<file path="config.mk">
export PLATFORM = ihp-sg13g2
export DESIGN_NAME = ram_arbiter
export DESIGN_NICKNAME = d
export VERILOG_FILES = /design/src/rtl/ram_arbiter_pkg.sv /design/src/rtl/ram_arbiter_rr_arb2.sv /design/src/rtl/ram_arbiter.sv
export SDC_FILE = /design/constraint.sdc
export NUM_CORES = 1
export LEC_CHECK = 0
export ABC_CLOCK_PERIOD_IN_PS = 1000
export BUFFER_PORTS_ARGS = -buffer_cell sg13g2_buf_2
export CORE_MARGIN = 22
export CORE_UTILIZATION = 47
export DETAILED_ROUTE_END_ITERATION = 6
export PLACE_DENSITY_LB_ADDON = 0.12
export SLEW_MARGIN = 5
export SYNTH_ARGS = -nofsm -noshare
export SYNTH_HDL_FRONTEND = slang
export SYNTH_HIERARCHICAL = 1
export SYNTH_SLANG_ARGS = --single-unit
</file>
<file path="constraint.sdc">
create_clock -name clk_i -period 1 [get_ports clk_i]
set_clock_uncertainty 0.15 [all_clocks]
set_input_delay 0 -clock clk_i [delete_from_list [all_inputs] [get_ports clk_i]]
set_output_delay 0 -clock clk_i [all_outputs]
set_load 0.05 [all_outputs]
</file>
<file path="src/rtl/ram_arbiter_pkg.sv">
// Shared definitions for the two-master RAM arbiter.
// FSM state encoding and master identifiers.
package ram_arbiter_pkg;

  typedef enum logic [1:0] {
    IDLE  = 2'd0,
    SERVE = 2'd1,
    ACK   = 2'd2
  } state_e;

  localparam logic M0 = 1'b0;
  localparam logic M1 = 1'b1;

endpackage

</file>
<file path="src/rtl/ram_arbiter_rr_arb2.sv">
// Two-way round-robin pick.
// The master that did not win last time takes a tie.
module rr_arb2
  import ram_arbiter_pkg::*;
(
  input  logic [1:0] req_i,
  input  logic       last_i,
  output logic       sel_o
);

  always_comb begin
    sel_o = M0;
    if (&req_i)
      sel_o = ~last_i;
    else if (req_i[1])
      sel_o = M1;
  end

endmodule

</file>
<file path="src/rtl/ram_arbiter.sv">
// Shares one single-port RAM between m0 and m1.
// Round-robin, fixed three-cycle IDLE/SERVE/ACK access.
module ram_arbiter
  import ram_arbiter_pkg::*;
#(
  parameter int AW = 5,
  parameter int DW = 8
) (
  input  logic          clk_i,
  input  logic          rst_i,
  input  logic          m0_req_i,
  input  logic          m0_wen_i,
  input  logic [AW-1:0] m0_addr_i,
  input  logic [DW-1:0] m0_din_i,
  output logic          m0_ack_o,
  output logic [DW-1:0] m0_dout_o,
  input  logic          m1_req_i,
  input  logic          m1_wen_i,
  input  logic [AW-1:0] m1_addr_i,
  input  logic [DW-1:0] m1_din_i,
  output logic          m1_ack_o,
  output logic [DW-1:0] m1_dout_o,
  output logic          ram_wen_o,
  output logic [AW-1:0] ram_addr_o,
  output logic [DW-1:0] ram_din_o,
  input  logic [DW-1:0] ram_dout_i
);

  state_e        state_q;
  logic          last_q;
  logic          sel_q;
  logic          wen_q;
  logic [AW-1:0] addr_q;
  logic [DW-1:0] din_q;
  logic [DW-1:0] dout_q;
  logic          m0_ack_q, m1_ack_q;
  logic [DW-1:0] m0_dout_q, m1_dout_q;

  logic          sel_d;
  logic [DW-1:0] rd_d;

  rr_arb2 u_arb (
    .req_i  ({m1_req_i, m0_req_i}),
    .last_i (last_q),
    .sel_o  (sel_d)
  );

  // After a write the returned data is a don't-care, so reuse dout_q.
  assign rd_d = wen_q ? dout_q : ram_dout_i;

  always_ff @(posedge clk_i) begin
    if (rst_i) begin
      state_q   <= IDLE;
      last_q    <= M1;
      sel_q     <= M0;
      wen_q     <= 1'b0;
      addr_q    <= '0;
      din_q     <= '0;
      dout_q    <= '0;
      m0_ack_q  <= 1'b0;
      m1_ack_q  <= 1'b0;
      m0_dout_q <= '0;
      m1_dout_q <= '0;
    end else begin
      unique case (state_q)
        IDLE: begin
          if (m0_req_i | m1_req_i) begin
            sel_q   <= sel_d;
            wen_q   <= sel_d ? m1_wen_i  : m0_wen_i;
            addr_q  <= sel_d ? m1_addr_i : m0_addr_i;
            din_q   <= sel_d ? m1_din_i  : m0_din_i;
            state_q <= SERVE;
          end
        end
        SERVE: begin
          if (!wen_q)
            dout_q <= ram_dout_i;
          last_q    <= sel_q;
          m0_ack_q  <= (sel_q == M0);
          m1_ack_q  <= (sel_q == M1);
          m0_dout_q <= (sel_q == M0) ? rd_d : '0;
          m1_dout_q <= (sel_q == M1) ? rd_d : '0;
          state_q   <= ACK;
        end
        ACK: begin
          m0_ack_q  <= 1'b0;
          m1_ack_q  <= 1'b0;
          m0_dout_q <= '0;
          m1_dout_q <= '0;
          state_q   <= IDLE;
        end
        default: state_q <= IDLE;
      endcase
    end
  end

  assign ram_wen_o  = (state_q == SERVE) & wen_q & ~rst_i;
  assign ram_addr_o = addr_q;
  assign ram_din_o  = din_q;
  assign m0_ack_o   = m0_ack_q;
  assign m1_ack_o   = m1_ack_q;
  assign m0_dout_o  = m0_dout_q;
  assign m1_dout_o  = m1_dout_q;

endmodule

</file>
After elaboration in Yosys (flattened, before gate mapping):

Cells that the tools add are included.

* input bits: 40
* word-level logic and storage cells: 38
* output and inout port bits: 32
* bits in registers: 44

* equal/unequal tests: 3
* reductions and logical operators: 4
* muxes and demuxes: 14
* bitwise logic cells: 6

Operators by type and width (count)
* 8-bit two-way mux: 4
* 8-bit case mux with 2 select lines: 2
* 5-bit two-way mux: 1
* 1-bit case mux with 2 select lines: 2
* 2-bit case mux with 2 select lines: 1
* 2-bit AND reduction: 2
* 1-bit two-way mux: 3
* 1-bit NOT: 3
* 1-bit bitwise AND: 2
* 2-bit by 1-bit equality test with 1-bit output, second input constant: 1
* 2-bit equality test, second input constant: 1
* 2-bit logical NOT: 1
* 2-bit two-way mux: 1
* 2-bit != test, second input constant: 1
* 2-bit nonzero test: 1
* 1-bit OR: 1

Longest topological paths before layout:

* depth in word-level cells: 3
* mapped depth: 7
* gate-level depth less buffers: 5

Modules after synthesis:

Netlist, hierarchy kept.

Modules (own cells, without submodules)
* ram_arbiter: seq. area each 2155.5 sq um, cells each 222, area each 3989.8 sq um, instances 1
* rr_arb2: seq. area each 0.0 sq um, cells each 2, area each 21.8 sq um, instances 1

Worst setup path after synthesis:

Ideal clock, no wire load.

* path type: reg-to-reg
* from: register last_q
* to: register addr_q[0], in the netlist ram_addr_o[0]
* buffers on the path: 2
* data arrival time: 780 ps
* stages on the path, launching flop included: 7
* library setup time: 126 ps
* setup slack: -56 ps
* period minus slack after synthesis: 1056 ps
* path through: dfrbpq_1 a21oi_2 buf_2 buf_2 mux2_1 nor3_1 nor3_1

* cells in the longest elaborated chain, start to end: 3

RTL lines
* start, declared: line ram_arbiter.sv:30 `logic last_q;`
* start signal, assigned: line ram_arbiter.sv:78 `last_q <= sel_q;`
* 1-bit NOT: line ram_arbiter_rr_arb2.sv:14 `sel_o = ~last_i;`
* 1-bit two-way mux: line ram_arbiter_rr_arb2.sv:13 `if (&req_i)`
* via sel_d: line ram_arbiter.sv:39 `logic sel_d;`
* 5-bit two-way mux: line ram_arbiter.sv:70 `addr_q <= sel_d ? m1_addr_i : m0_addr_i;`
* end signal, assigned: line ram_arbiter.sv:70
* end, declared: line ram_arbiter.sv:33 `logic [AW-1:0] addr_q;`

The timed path passes the listed nets, and every way through them passes these cells.
A chain may end at the register's enable or synchronous reset.

Worst setup path after layout:

* from: input port m1_req_i
* to: register din_q[3], in the netlist ram_din_o[3]

* cells in the longest elaborated chain, start to end: 3
* elaborated cells between the ends (all ways): 6
* classes of those cells: mux: 3; bitwise: 1; reduce/logical: 2

RTL lines
* start, declared: line ram_arbiter.sv:17 `input logic m1_req_i,`
* 1-bit two-way mux or 2-bit AND reduction (tied branches): line ram_arbiter_rr_arb2.sv:15, ram_arbiter_rr_arb2.sv:13
* 1-bit two-way mux: line ram_arbiter_rr_arb2.sv:13
* 8-bit two-way mux: line ram_arbiter.sv:71 `din_q <= sel_d ? m1_din_i : m0_din_i;`
* end signal, assigned: line ram_arbiter.sv:71
* end, declared: line ram_arbiter.sv:34 `logic [DW-1:0] din_q;`

Several ways; a longest one is shown, not always the timed one.

==> run metrics <==
final cycle utilization of the critical path 105%; Metal4 wire len 114 um; fmax roughly 960 MHz; die width between 100 and 150 um; crit path buf inv count 3; vias ~2100; worst-path maximum fanout 8; # Taps 0; Synth Area per Inst approximately 18 um^2; layout cell share with drive strength beyond 1 between 30 and 40%; Max Root-Sink Buffers 2; Total Die Area 18600 um^2; via count of the first global-routing pass around 2200; cell area after synthesis ~4000 um^2; Antenna diodes 0; worst ir drop on vdd 7740 uV; FF+latch count, synth 44; max-fanout violation count 0; pin count of the biggest net entering global routing 9; Worst Path Required 0.93 ns; simple-gate area share of the yosys netlist a little over a fifth; First-pass DRT Iterations 4; outcome complete, but fails checks; Metal3 WL between 3000 and 4000 um; CORE AREA between 8000 and 9000 um^2; CP max stage cell dlygate4sd3_1; Initial Util 48.0%; initial antenna violation count 0; crit-path max cell delay 0.39 ns; Port Buffers 71; Post-route DRC 0; Setup TNS -0.0507 ns; dpl ws 0.00756 ns; routed wire length per instance 22.7 um; Setup Viol. Count Final 2; CP Launch Type primary input; Tmin final around 1.0 ns; Synthesis Warnings 4; Tightest Hold Check Type in -> reg; Compound-Gate Fraction of Synth Area just under 10%; Reg clk slew, reported paths about 0.050 ns; Vias/cell ~5.1; Area Overhead vs Synth 52.5%; CTS Buf Count 9; Worst-Margin Slew about 0.17 ns; failing checks negative hold slack, negative setup slack; CP Class in -> reg; Util after Layout between 70% and 80%; RSZ-0062 raised after global routing yes; Critical Path Sink Type flip-flop; PwrDens 692 nW/um^2; CTS tree built; crit path cell chain buf_2 > dlygate4sd3_1 > nor2_1 > buf_4 > nor3_2 > nor3_1; final hold violation count 8; clk root buf buf_4; Detail Route Antenna Nets 0; share of the yosys chip area belonging to registers around 54%; cell count after synthesis around 220; final max-slew violation count 0; Crit path arrival time slightly below 1 ns; RD Place Congestion approximately 0.54; XOR/XNOR share of the synthesized area less than 1%; NumNets Final between 400 and 500; Rows 24; Synth cell types 22; Leak between 0.15 and 0.2 uW; Die Height around 140 um; I/O pins 72; most frequent cells in the layout buf_2 (82), tiehi (44), dfrbpq_1 (41); total track usage roughly 6.9%; main combinational cell family by area after synthesis simple AND/OR/NAND/NOR gates; first-pass GRT wire length 13700 um; crit path setup slack, layout -0.0454 ns; DPL Wire Length around 6600 um; final wirelength between 9000 and 10000 um; Clock Sinks between 40 and 50; multiplexer share of the synthesized area about a tenth; Slew HR 93.4%; commonest non-fill, non-tap cell in the layout buf_2; Max-Cap Viols 0; CP delay by family, top buffers and inverters; GR Overflow Total 0; DRT iter0 DRCs 150; H-tree depth 3; clock latency on the worst-skew pair approximately 0.23 ns; Routed Metal2 length 5420 um; Min Hold Slack -0.195 ns
==> power by group <==
| part | switching, uW | internal, uW | total, uW |
|---|---|---|---|
| Combinational | 462 | 405 | 867 |
| Clock | 411 | 377 | 788 |
| Sequential | 45.6 | 2540 | 2580 |
| Total | 918 | 3320 | 4240 |
==> sequential cells by signal, summed over array words and instances (netlist names) <==
name        cells
sel_q           1
m0_dout_o       8
wen_q           1
last_q          1
ram_din_o       8
ram_addr_o      5
m1_dout_o       8
m0_ack_o        1
m1_ack_o        1
dout_q          8
state_q         2
==> cells in the mapped netlist <==
library cell  instances  area [um^2]
nand2_2              10          109
a22oi_1               1         10.8
nor2b_1               1         9.07
nor2_1               20          145
and2_1                1         9.07
buf_8                 1         23.6
inv_2                 1         7.26
xnor2_1               1         14.5
a21oi_2              11          160
nand3_1              17          154
nand2_1               9         65.3
nand2b_1              1         9.07
tiehi                 1         7.26
o21ai_1               1         9.07
or2_1                 2         18.1
inv_1                 1         5.44
buf_2                10         90.7
dfrbpq_1             44         2160
a21oi_1              23          209
nor3_1               37          336
mux2_1               22          399
buf_1                 9         65.3
==> per-layer routing <==
layer	vias to the layer above	part of all wire, %	GRT usage (%)
Metal2	908	59	18.8
Metal1	1126	-	-
Metal3	29	40	9.85
Metal5	-	0.086	0
Metal4	2	1.2	0
==> logic make-up (layout without fill, tap and decap cells) <==
kind of cell,after synthesis,in the layout
and+or+nand+nor,98,98
DFF,44,44
AOI/OAI and AO/OA,36,36
muxes,22,22
buffers and inverters,22,162
other,1,44
xor gates and xnor gates,1,1
==> cell type report <==
type	count	area [um^2]
multi-input combinational	157	1770
clock buffer	12	152
timing repair buffer	144	1680
sequential	44	2160
tie	44	319
clock inverter	4	21.8
inverter	2	12.7
fill	380	2240
==> metrics by stage <==
step	instances	hold slack (ns)	power (uW)	area (um^2)
2_1_floorplan	267	0.0484	3080	4340
3_3_place_gp	354	0.0379	3330	5190
3_5_place_dp	354	0.0375	3340	5190
4_1_cts	403	-0.210	4200	5930
5_1_grt	407	-0.206	4390	6120
6_report	407	-0.195	4240	6120
==> path summary, 6_finish.rpt <==
check	from	endpoint	slack (ns)	depth (start not counted)
hold / removal	rst_i	ram_din_o[4]$_SDFFE_PP0P_	-0.20	2
setup / recovery	m1_req_i	ram_din_o[3]$_SDFFE_PP0P_	-0.05	6
setup reg to reg	last_q$_SDFFE_PP1P_	ram_din_o[3]$_SDFFE_PP0P_	0	5
hold reg to reg	m0_dout_o[0]$_SDFFE_PP0P_	m0_dout_o[0]$_SDFFE_PP0P_	0.14	2
==> timing repair <==
item | 4_1_cts | 5_1_grt
setup buffers | 1 | 2
pin swaps | 1 | 8
hold endpoints to repair | 42 | 8
resized for setup | 4 | 27
endpoints found under the setup margin | 4 | 32
hold buffers | 32 | 2
(Power assumes the default switching activity.)
